[config.mk]
export PLATFORM = asap7
export DESIGN_NAME = datapath_ctrl
export DESIGN_NICKNAME = d
export VERILOG_FILES = /design/src/rtl/ctrl_pkg.sv /design/src/rtl/ins_decoder.sv /design/src/rtl/datapath_ctrl.sv
export SDC_FILE = /design/constraint.sdc
export NUM_CORES = 1
export LEC_CHECK = 0
export ABC_CLOCK_PERIOD_IN_PS = 150
export BUFFER_PORTS_ARGS = -buffer_cell BUFx4_ASAP7_75t_R
export CAP_MARGIN = 20
export CORE_MARGIN = 0.5
export CORE_UTILIZATION = 45
export CORNER = BC
export CTS_CLUSTER_SIZE = 40
export DETAILED_ROUTE_END_ITERATION = 7
export PLACE_DENSITY = 0.81
export SLEW_MARGIN = 25
export SYNTH_ARGS = -nofsm -noshare
export SYNTH_HDL_FRONTEND = slang
export SYNTH_HIERARCHICAL = 1
export SYNTH_MINIMUM_KEEP_SIZE = 0
export SYNTH_SLANG_ARGS = --single-unit
export TNS_END_PERCENT = 20
[constraint.sdc]
# times in ps, capacitances in fF
create_clock -name clk -period 150 [get_ports clk]
set_input_delay 22.5 -clock clk [delete_from_list [all_inputs] [get_ports clk]]
set_output_delay 22.5 -clock clk [all_outputs]
set_load 2 [all_outputs]
[src/rtl/ctrl_pkg.sv]
// Shared state type, instruction encodings and decoded-instruction record
// for the datapath sequencer.
package ctrl_pkg;

    typedef enum logic [2:0] {
        S_WAIT   = 3'd0,
        S_DECODE = 3'd1,
        S_WR_IMM = 3'd2,
        S_GET_A  = 3'd3,
        S_GET_B  = 3'd4,
        S_EXEC   = 3'd5,
        S_WR_RES = 3'd6
    } ctrl_state_t;

    localparam logic [2:0] OPC_MOV = 3'b110;
    localparam logic [2:0] OPC_ALU = 3'b101;

    localparam logic [1:0] OP_ADD  = 2'b00;
    localparam logic [1:0] OP_CMP  = 2'b01;
    localparam logic [1:0] OP_AND  = 2'b10;
    localparam logic [1:0] OP_MVN  = 2'b11;
    localparam logic [1:0] OP_MOVI = 2'b10;
    localparam logic [1:0] OP_MOVR = 2'b00;

    // MOV reg is executed as 0 + shifted Rm, so it uses the ADD opcode with asel
    localparam logic [1:0] ALU_PASS = 2'b00;

    typedef struct packed {
        logic [2:0] rn;
        logic [2:0] rd;
        logic [2:0] rm;
        logic [1:0] op;
        logic [1:0] sh;
        logic       is_movi;
        logic       is_movr;
        logic       is_mvn;
        logic       is_cmp;
        logic       is_abin;   // ADD/CMP/AND: needs the Rn operand in A
        logic       illegal;
    } ins_fields_t;

endpackage

[src/rtl/ins_decoder.sv]
// Combinational instruction decoder: field extraction, class flags and
// sign-extension of imm8 to the datapath width.
module ins_decoder
    import ctrl_pkg::*;
#(
    parameter int DATA_W = 16
) (
    input  logic [15:0]       ir,
    output ins_fields_t       fields,
    output logic [DATA_W-1:0] imm_ext
);

    assign imm_ext = {{(DATA_W-8){ir[7]}}, ir[7:0]};

    // Field extraction and instruction classification
    always_comb begin
        fields     = '0;
        fields.rn  = ir[10:8];
        fields.rd  = ir[7:5];
        fields.rm  = ir[2:0];
        fields.op  = ir[12:11];
        fields.sh  = ir[4:3];
        case (ir[15:13])
            OPC_MOV: begin
                case (ir[12:11])
                    OP_MOVI: fields.is_movi = 1'b1;
                    OP_MOVR: fields.is_movr = 1'b1;
                    default: fields.illegal = 1'b1;
                endcase
            end
            OPC_ALU: begin
                case (ir[12:11])
                    OP_ADD:  fields.is_abin = 1'b1;
                    OP_CMP:  begin
                        fields.is_abin = 1'b1;
                        fields.is_cmp  = 1'b1;
                    end
                    OP_AND:  fields.is_abin = 1'b1;
                    OP_MVN:  fields.is_mvn  = 1'b1;
                    default: fields.illegal = 1'b1;
                endcase
            end
            default: fields.illegal = 1'b1;
        endcase
    end

endmodule

[src/rtl/datapath_ctrl.sv]
// Moore sequencer that latches one instruction at a time and steps the
// register-file / shifter / ALU datapath through its execution.
module datapath_ctrl
    import ctrl_pkg::*;
#(
    parameter int DATA_W = 16
) (
    input  logic              clk,
    input  logic              reset,
    input  logic              start,
    input  logic [15:0]       in,
    output logic              w,
    output logic              illegal,
    output logic [2:0]        readnum,
    output logic [2:0]        writenum,
    output logic              write,
    output logic              loada,
    output logic              loadb,
    output logic              loadc,
    output logic              loads,
    output logic              asel,
    output logic              bsel,
    output logic              vsel,
    output logic [1:0]        shift,
    output logic [1:0]        ALUop,
    output logic [DATA_W-1:0] datapath_in
);

    ctrl_state_t state_r;
    ctrl_state_t next_state_s;
    logic [15:0] ir_r;
    logic        illegal_r;
    ins_fields_t dec_s;

    ins_decoder #(.DATA_W(DATA_W)) u_dec (
        .ir      (ir_r),
        .fields  (dec_s),
        .imm_ext (datapath_in)
    );

    assign illegal = illegal_r;

    // State, instruction latch and sticky illegal flag
    always_ff @(posedge clk) begin
        if (reset) begin
            state_r   <= S_WAIT;
            ir_r      <= 16'h0000;
            illegal_r <= 1'b0;
        end else begin
            state_r <= next_state_s;
            if ((state_r == S_WAIT) && start) begin
                ir_r      <= in;
                illegal_r <= 1'b0;
            end else if ((state_r == S_DECODE) && dec_s.illegal) begin
                illegal_r <= 1'b1;
            end else begin
                illegal_r <= illegal_r;
            end
        end
    end

    // Next-state selection
    always_comb begin
        next_state_s = state_r;
        case (state_r)
            S_WAIT: begin
                if (start) next_state_s = S_DECODE;
                else       next_state_s = S_WAIT;
            end
            S_DECODE: begin
                if (dec_s.illegal)      next_state_s = S_WAIT;
                else if (dec_s.is_movi) next_state_s = S_WR_IMM;
                else if (dec_s.is_abin) next_state_s = S_GET_A;
                else                    next_state_s = S_GET_B;
            end
            S_WR_IMM: next_state_s = S_WAIT;
            S_GET_A:  next_state_s = S_GET_B;
            S_GET_B:  next_state_s = S_EXEC;
            S_EXEC: begin
                if (dec_s.is_cmp) next_state_s = S_WAIT;
                else              next_state_s = S_WR_RES;
            end
            S_WR_RES: next_state_s = S_WAIT;
            default:  next_state_s = S_WAIT;
        endcase
    end

    // Moore datapath controls decoded from state and latched instruction
    always_comb begin
        w        = 1'b0;
        write    = 1'b0;
        loada    = 1'b0;
        loadb    = 1'b0;
        loadc    = 1'b0;
        loads    = 1'b0;
        asel     = 1'b0;
        bsel     = 1'b0;
        vsel     = 1'b0;
        readnum  = 3'd0;
        writenum = 3'd0;
        shift    = 2'b00;
        ALUop    = 2'b00;
        case (state_r)
            S_WAIT: w = 1'b1;
            S_WR_IMM: begin
                vsel     = 1'b1;
                write    = 1'b1;
                writenum = dec_s.rn;
            end
            S_GET_A: begin
                readnum = dec_s.rn;
                loada   = 1'b1;
            end
            S_GET_B: begin
                readnum = dec_s.rm;
                loadb   = 1'b1;
            end
            S_EXEC: begin
                shift = dec_s.sh;
                asel  = dec_s.is_movr | dec_s.is_mvn;
                ALUop = dec_s.is_movr ? ALU_PASS : dec_s.op;
                if (dec_s.is_cmp) begin
                    loads = 1'b1;
                end else begin
                    loadc = 1'b1;
                end
            end
            S_WR_RES: begin
                write    = 1'b1;
                writenum = dec_s.rd;
            end
            default: w = 1'b0;
        endcase
    end

endmodule

==> summary.txt, run 1 <==
Run status
  – Status: finished, violations left
  – Failing checks: setup timing

Finish
  – Final std cells w/o fill: 257
  – Share of post-route cells with drive strength above 1: 0.607
  – ANT cells: 0
  – Final #Nets: approximately 230
  – Fin area: roughly 25 sq um
  – Area Overhead vs Synth: 35.3%

Synth
  – Synthesis-stage register bit count: 20
  – YS warnings: 33
  – Synth unique cells: 25
  – Post-Syn Instances: around 170
  – Synth Cell Area: 18.6 sq um
  – Sequential area share after synthesis: 0.313
  – Synth Area per Inst: about 0.11 sq um
  – Mapped Nets: 190

Global route
  – First-pass GRT wire length: 596 um
  – Vias in the first global route: roughly 1500
  – GR Overflow Total: 0
  – M2 usage: 0.160
  – M3 Use GR: 0.179
  – GRT Overall Usage: 0.0804
  – Largest net degree at the start of global routing: 20
  – Grt M4 use: 0.0244
  – Grt peak-use layer: M3

Pwr
  – PD cells: 19100 nW/um^2
  – Comb pwr share: 0.319
  – Peak VDD IR: ~7.0 mV
  – Leak: roughly 18 nW
  – Clk pwr share: 0.218
  – Psw: 0.000134 W
  – Sw frac: 0.277
  – Sequential share of power: 0.463
  – Int Pwr: around 0.00035 W

Floorplanning
  – Core Box Area: ~40 sq um
  – Die Wd: around 7.4 um
  – Site Rows: 23
  – Die H: around 7.4 um
  – Die ar.: 55.3 sq um
  – Starting Density: 0.471
  – Top Ports: 55

Setup path
  – Top Family by Delay on Critical Path: simple AND/OR/NAND/NOR gates
  – CP Class: reg -> out
  – Flop2flop setup slack: -31 ps
  – Worst r2r src: ir_r[15]
  – CP Depth: 6
  – Worst-path fanout max: 3
  – Slowest stage delay, CP: 43 ps
  – Worst R2R End: state_r[2]
  – Crit path launch type: flip-flop
  – Critical-path top delay cell: DFFHQNx1
  – Critical Path AT: ~170 ps
  – CP Buf/Inv Count: 3
  – Element type at the critical path end: primary output
  – Register-to-Register Path Depth: 8
  – Crit path cell chain: INVx2, AND2x4, BUFx6f, AND4x2, AND2x4, BUFx6f
  – CP required: ~130 ps
  – Critical Path Start: ir_r[15]

Timing
  – PnR worst setup slack: -41.3 ps
  – Final period util: 1.28
  – Slew Limit Fails: 0
  – Min cycle time layout: 191 ps
  – Final hold violations: 0
  – RSZ-0062 raised after global routing: true
  – Fmax: ~5.2 GHz
  – # setup viols final: 21
  – Worst-margin pin slew: about 77 ps
  – Worst relative slew slack: 0.760
  – Clk_skew: ~2.8 ps

Drt
  – DRC: 0
  – Vias per inst: between 5 and 6
  – Iter 0 DRT Violations: 33
  – DRT Wirelength: approximately 350 um
  – Vias: about 1500
  – Post-route ant nets: 0
  – Drt pass-1 iters: 3
  – Per-cell routed wire length: 1.38 um

Clock network
  – H-tree depth: 1
  – TritonCTS clock tree: done
  – CTS Root Cell: BUFx2
  – TritonCTS buffer count: 3
  – Total clock sinks: 20
  – Longest Clk Path Bufs: 2
  – Clock Latency Late Sink: 34 ps
  – Worst-path clk slew: around 26 ps

Hold path
  – Worst hold-check path type: in -> reg
  – Hold Crit Depth: 3
  – HP Start: reset
  – Hold Path Sink: state_r[1]

Placement
  – Area after DPL: roughly 24 sq um
  – IO Port Bufs: 53
  – GPL Wtd Cong: between 0.4 and 0.5
  – Placement Setup Slack: -21.2 ps
  – HPWL after DPL: slightly below 300 um
  – Dpl cells: 247

Run
  – Max cap viols: 0
## worst register-to-register path, stage by stage (launching register included)
cell and delay (ps):
DFFHQNx1 44, INVx2 10, AND2x4 16, BUFx3 13, OA211x2 27, NOR2x1 9, AND5x1 27, OA21x2 16
OA21x2 14
## state kept, by name (all words and copies together) (netlist names)
name	flops
illegal	1
ir_r	16
state_r	3
## worst max-delay path by stage
| stage | endpoint | slack (ps) |
|---|---|---|
| 2_1_floorplan | state_r[2] | -18 |
| 3_3_place_gp | state_r[2] | -19 |
| 3_5_place_dp | state_r[2] | -21 |
| 4_1_cts | loads | -40 |
| 5_1_grt | loads | -45 |
| 6_report | loads | -41 |
## cells by family (layout without fill, tap and decap cells)
logic type | Yosys count | after routing | synth area share
flops | 20 | 20 | 0.313
other cells | 1 | 1 | 0.00235
compound gates | 48 | 48 | 0.270
simple gates | 35 | 35 | 0.178
buf+inv | 67 | 107 | 0.237
## cell usage in the layout (no fill, tap or decap), drive strengths merged, types with 4 or more instances in the layout
cell,instances
OA21,4
BUF,80
NOR2,4
AND3,10
INV,27
AND4,4
AO21,20
DFFHQN,20
AND2,12
OA211,18
## synthesized netlist by cell type, drive strengths merged
master | instances | area, sq um
TIELO | 1 | 0.0437
INV | 27 | 1.20
AND3 | 10 | 0.875
OR3 | 1 | 0.0875
NAND2 | 1 | 0.146
OR5 | 1 | 0.117
AO32 | 1 | 0.117
OR2 | 1 | 0.0875
DFFHQN | 20 | 5.83
AND2 | 12 | 1.11
AND4 | 4 | 0.437
AO22 | 3 | 0.394
OA211 | 18 | 2.10
AOI22 | 1 | 0.146
AO21 | 20 | 1.75
AOI21 | 1 | 0.117
NOR2 | 4 | 0.350
BUF | 40 | 3.22
AND5 | 1 | 0.117
OA21 | 4 | 0.408
## layer usage
layer	part of all wire	wire length [um]
M7	0	0
M6	0	0
M5	0.040	14
M4	0.073	26
M3	0.52	184
M2	0.36	129
## through the flow
step	TNS (ps)	hold slack (ps)	util	total power, W
floorplan	-38.0	18.8	-	0.000350
global placement	-66.0	36.3	0.600	0.000379
detailed placement	-86.3	36.6	0.600	0.000381
CTS	-655	9.06	0.623	0.000482
global route	-737	8.48	0.637	0.000495
finish	-648	9.17	0.637	0.000483
## repair_timing
item,in CTS,in global routing
pin swaps,5,4
endpoints found under the setup margin,21,32
gates resized for setup,15,5
endpoints found under the hold margin,1,0
setup buffers,2,3
hold buffers,1,0
## area by class of cell
class,count,area [sq um]
Sequential cell,20,5.83
Inverter,27,1.30
Fill cell,216,14.3
Clock buffer,4,0.335
Tie cell,1,0.0437
Timing Repair Buffer,76,7.73
Tap cell,46,1.34
Multi-Input combinational cell,83,8.65
## power groups by stage
stage	Sequential, W	Combinational, W	Clock, W
3_5_place_dp	0.000231	0.000151	0
3_3_place_gp	0.000231	0.000148	0
5_1_grt	0.000224	0.000160	0.000111
6_report	0.000224	0.000154	0.000105
2_1_floorplan	0.000230	0.000120	0
4_1_cts	0.000224	0.000153	0.000105
Power figures use the tool's default switching activity.
==> inputs of run 2 (changes only) <==
- CORE_ASPECT_RATIO: not set -> 1.75
==> summary.txt, run 2 (synthesis results as in run 1) <==
Run status
  – Status: finished, violations left
  – Failing checks: setup timing

Finish
  – Share of post-route cells with drive strength above 1: 0.645 (+0.0382)
  – Area Overhead vs Synth: 42.8%
  – Final #Nets: 234 (+1.3%)
  – Largest register by flop count: ir_r
  – FF+latch area: 5.83 sq um (unchanged)
  – Multi-input logic area: 8.89 sq um (+2.9%)
  – Most frequent cells in the layout: BUFx4, BUFx3, AO21x1, DFFHQNx1, OA211x2
  – Number of flip-flops under the largest register name: 16 (unchanged)
  – Most common cell after layout, fill and taps aside: BUFx4
  – Filler cells: 227 (+5.1%)
  – ANT cells: 0 (unchanged)

Drt
  – Post-route ant nets: 0 (unchanged)
  – Iter 0 DRT Violations: 29 (-12%)
  – DRC: 0 (unchanged)
  – Drt pass-1 iters: 2 (-1)
  – DRT Wirelength: 400 um (+13%)
  – Per-cell routed wire length: 1.45 um (+5.2%)
  – Vias: 1560 (+6.2%)
  – Vias per inst: 5.65 (-1.1%)

Timing
  – Worst-margin pin slew: 77.7 ps (+0.832 ps)
  – Min cycle time layout: 193 ps (+2.10 ps)
  – Slew Limit Fails: 0 (unchanged)
  – RSZ-0062 raised after global routing: true
  – Fmax: 5.17 GHz (-1.1%)
  – Final setup TNS: -658 ps (-10.5 ps)
  – Worst relative slew slack: 0.757 (-0.00260)
  – Final hold violations: 0 (unchanged)
  – Hold WS: 8.17 ps (-1.00 ps)
  – Clk_skew: 2.80 ps (-0.0452 ps)
  – # setup viols final: 22 (+4.8%)
  – PnR worst setup slack: -43.4 ps (-2.10 ps)
  – Final period util: 1.29 (+0.0140)

Global route
  – GRT Overall Usage: 0.0900 (+0.00965)
  – Vias in the first global route: 1578 (+7.6%)
  – First-pass GRT wire length: 641 um (+7.6%)
  – Largest net degree at the start of global routing: 20 (unchanged)
  – GR Overflow Total: 0 (unchanged)

Clock network
  – Worst-path clk slew: 26 ps (about the same)
  – TritonCTS clock tree: done
  – Longest Clk Path Bufs: 2 (unchanged)
  – CTS Root Cell: BUFx2
  – Clock Latency Late Sink: 34 ps (about the same)
  – TritonCTS buffer count: 3 (unchanged)
  – H-tree depth: 1 (unchanged)
  – Total clock sinks: 20 (unchanged)

Setup path
  – Critical Path AT: 171 ps (+2 ps)
  – Register-to-Register Path Depth: 9 (+1)
  – Element type at the critical path end: primary output
  – CP required: 128 ps (about the same)
  – Worst-path fanout max: 3 (unchanged)
  – Crit path launch type: flip-flop
  – CP Class: reg -> out

Floorplanning
  – Die ar.: 55.8 sq um (+0.93%)
  – Die H: 9.52 um (+28%)
  – Site Rows: 31 (+35%)
  – Top Ports: 55 (unchanged)
  – Core Box Area: 40.2 sq um (+1.7%)
  – Die Wd: 5.87 um (-21%)
  – Starting Density: 0.464 (-0.00769)

Run
  – Max cap viols: 0 (unchanged)

Pwr
  – PD cells: 18400 nW/um^2 (-4.1%)
  – Peak VDD IR: 5.65 mV (-19%)
  – Leak: 19.7 nW (+9.7%)

Hold path
  – Hold Crit Depth: 3 (unchanged)
  – Worst hold-check path type: in -> reg

Placement
  – HPWL after DPL: 322 um (+10%)
  – GPL Wtd Cong: 0.498 (+1.8%)
  – IO Port Bufs: 53 (unchanged)
## run 2: area by class of cell
class	instances	area share
well taps	62	0.0679
repair buffers	79	0.315
inverters	27	0.0498
flip-flops and latches	20	0.219
multi-input cells	83	0.334
clock buffers	4	0.0126
tie cells	1	0.00164
## run 2: worst paths after layout
kind,slack (ps),to,startpoint
worst min-delay path,8,state_r[1],reset
worst max-delay path,-43,loads,ir_r[15]
worst min register to register,53,illegal,illegal
worst max register to register,-30,state_r[2],ir_r[15]
## run 2: where the power goes
group | internal (W) | switching, W | leakage (nW) | total (W)
Combinational | 0.0000903 | 0.0000680 | 16.2 | 0.000158
Clock | 0.0000433 | 0.0000637 | 0.217 | 0.000107
Sequential | 0.000218 | 0.00000614 | 3.22 | 0.000224
Total | 0.000351 | 0.000138 | 19.7 | 0.000489
## run 2: metrics by stage
| step | power (W) | area [sq um] | util | instances | setup WS [ps] |
|---|---|---|---|---|---|
| 2_1_floorplan | 0.000350 | 18.7 | - | 171 | -18.3 |
| 3_3_place_gp | 0.000381 | 24.5 | 0.610 | 266 | -18.0 |
| 3_5_place_dp | 0.000385 | 24.5 | 0.610 | 266 | -23.3 |
| 4_1_cts | 0.000488 | 25.7 | 0.638 | 273 | -42.5 |
| 5_1_grt | 0.000501 | 26.6 | 0.662 | 276 | -46.5 |
| 6_report | 0.000489 | 26.6 | 0.662 | 276 | -43.4 |
## run 2: metal layers
layer  up-vias  track usage  wire (um)
M2         813        0.146        120
M5           0       0.0490         25
M6           0            0          0
M1         626            -          -
M4          37       0.0137         16
M3          84        0.220        238
M7           -            0          0
## run 2: repair_timing
action | 4_1_cts | 5_1_grt
setup buffers | 2 | 3
hold endpoints to repair | 1 | 0
endpoints found under the setup margin | 22 | 46
pin swaps | 8 | 6
gates cloned | 0 | 0
hold buffers | 1 | 0
gates resized for setup | 23 | 24
## run 2: worst max-delay path: stages, from the launching register on
cell and delay [ps]:
DFFHQNx1 42, INVx2 11, AND2x4 15, BUFx6f 12, AND4x2 28, AND2x4 15, BUFx6f 11
==> inputs of run 3 (changes only) <==
- ABC_CLOCK_PERIOD_IN_PS: 150 -> 245
- CORE_UTILIZATION: 45 -> 50
- PLACE_DENSITY: 0.81 -> 0.85
- clock period: 150 -> 245 ps (I/O delays scaled with it)
==> summary.txt, run 3 (synthesis results as in run 1) <==
Timing
  – Min cycle time layout: roughly 230 ps
  – Fmax: between 4 and 5 GHz
  – Worst-margin pin slew: 77.0 ps (-0.673 ps)
  – RSZ-0062 raised after global routing: false
  – # setup viols final: 0 (-100%)
  – Final period util: 0.956
  – Worst relative slew slack: 0.759 (+0.00210)
  – Final setup TNS: 0 ps (+658 ps)
  – Final hold violations: 0 (unchanged)
  – Clk_skew: 2.99 ps (+0.191 ps)
  – Slew Limit Fails: 0 (unchanged)

Global route
  – GR Overflow Total: 0 (unchanged)
  – GRT Overall Usage: 0.0927 (+0.00273)
  – M3 Use GR: 0.214 (-0.00670)
  – Largest net degree at the start of global routing: 20 (unchanged)
  – First-pass GRT wire length: 583 um (-9.0%)
  – M2 usage: 0.177 (+0.0316)
  – Grt M4 use: 0.0180 (+0.00430)
  – Grt peak-use layer: M3
  – Vias in the first global route: 1407 (-11%)

Setup path
  – CP Class: reg -> out
  – Worst R2R End: ir_r[1]
  – Worst-path fanout max: 13 (+10)
  – Worst r2r src: state_r[1]
  – Register-to-Register Path Depth: 4 (-5)
  – Element type at the critical path end: primary output
  – Crit path launch type: flip-flop
  – Critical Path AT: 197 ps (+26 ps)
  – Flop2flop setup slack: 65 ps (+95 ps)
  – CP required: 208 ps (+81 ps)

Placement
  – Dpl cells: 243 (-8.6%)
  – GPL Wtd Cong: 0.492 (-1.2%)
  – IO Port Bufs: 53 (unchanged)
  – Area after DPL: 22.6 sq um (-7.8%)
  – HPWL after DPL: 287 um (-11%)

Drt
  – Post-route ant nets: 0 (unchanged)
  – Per-cell routed wire length: 1.40 um (-3.6%)
  – DRC: 0 (unchanged)
  – DRT Wirelength: 345 um (-14%)
  – Drt pass-1 iters: 2 (unchanged)
  – Vias per inst: 5.73 (+1.4%)
  – Vias: 1416 (-9.2%)
  – Iter 0 DRT Violations: 39 (+34%)

Finish
  – Final #Nets: 209 (-11%)
  – ANT cells: 0 (unchanged)
  – Final std cells w/o fill: 247 (-11%)
  – Fin area: 23.0 sq um (-14%)
  – Share of post-route cells with drive strength above 1: 0.519 (-0.126)
  – Number of flip-flops under the largest register name: 16 (unchanged)
  – Area Overhead vs Synth: 23.1%
  – Filler cells: 205 (-9.7%)
  – Most common cell after layout, fill and taps aside: BUFx4
  – Largest register by flop count: ir_r
  – Most frequent cells in the layout: BUFx4, INVx1, AO21x1

Hold path
  – Hold Crit Depth: 2 (-1)
  – Hold Path Sink: state_r[1]
  – HP Start: reset
  – Worst hold-check path type: in -> reg

Clock network
  – Post_cts resized: 0 (-100%)
  – H-tree depth: 1 (unchanged)
  – Clock Latency Late Sink: 35 ps (about the same)
  – CTS Root Cell: BUFx2
  – Longest Clk Path Bufs: 2 (unchanged)
  – Total clock sinks: 20 (unchanged)
  – TritonCTS clock tree: done
  – Worst-path clk slew: 27 ps (about the same)
  – Hold_buf cts: 0 (-1)
  – Total setup buffers inserted after CTS: 0 (-2)
  – TritonCTS buffer count: 3 (unchanged)

Floorplanning
  – Core Box Area: 35.5 sq um (-12%)
  – Die H: 9.08 um (-4.6%)
  – Die ar.: 51.0 sq um (-8.7%)
  – Starting Density: 0.525 (+0.0615)
  – Site Rows: 29 (-6.5%)
  – Die Wd: 5.62 um (-4.3%)
  – Top Ports: 55 (unchanged)

Run
  – Max cap viols: 0 (unchanged)

Pwr
  – Leak: 14.6 nW (-26%)
  – Peak VDD IR: 3.46 mV (-39%)
  – PD cells: 12500 nW/um^2 (-32%)

Run status
  – Status: finished clean
==> run 3: cell types whose count changed in the layout (fill, tap and decap cells not counted), sizes merged <==
cell / previous run / this run
BUF: 83 / 58
==> run 3: per-stage QoR <==
step,worst slack [ps],total power (W),util,hold WS (ps)
2_1_floorplan,72.7,0.000214,-,33.1
3_3_place_gp,48.9,0.000224,0.637,50.7
3_5_place_dp,44.8,0.000226,0.637,51.0
4_1_cts,3.81,0.000288,0.646,10.9
5_1_grt,4.29,0.000295,0.647,10.0
6_report,10.9,0.000286,0.647,10.9
==> run 3: per-layer routing <==
| metal | share of wire | wire length (um) |
|---|---|---|
| M5 | 0.043 | 15 |
| M4 | 0.070 | 24 |
| M3 | 0.58 | 200 |
| M2 | 0.30 | 105 |
| M7 | 0 | 0 |
| M6 | 0 | 0 |
==> run 3: power by group <==
part | leakage (nW) | switching [W] | total (W) | internal, W
Sequential | 3.27 | 0.00000372 | 0.000137 | 0.000133
Combinational | 11.1 | 0.0000372 | 0.0000838 | 0.0000466
Clock | 0.217 | 0.0000390 | 0.0000655 | 0.0000265
Total | 14.6 | 0.0000798 | 0.000286 | 0.000207
==> run 3: worst max-delay path by stage <==
stage | cells after the start | to | slack [ps] | start
2_1_floorplan | 7 | state_r[2] | 73 | ir_r[13]
3_3_place_gp | 4 | ALUop[0] | 49 | state_r[2]
3_5_place_dp | 4 | ALUop[0] | 45 | state_r[2]
4_1_cts | 4 | ALUop[0] | 4 | state_r[2]
5_1_grt | 4 | ALUop[0] | 4 | state_r[2]
6_report | 4 | ALUop[0] | 11 | state_r[2]
==> run 3: layout make-up <==
class	instances	area (sq um)	share of cell area
flip-flops and latches	20	5.85	0.255
clock buffers	4	0.335	0.0146
well taps	58	1.69	0.0737
tie cells	1	0.0437	0.00190
repair buffers	54	5.50	0.239
multi-input cells	83	8.35	0.364
inverters	27	1.20	0.0521
==> run 3: worst max-delay path: stages, from the launching register on <==
cell and delay (ps):
DFFHQNx2 62, INVx1 27, AND3x1 33, AND3x1 20, BUFx4 19
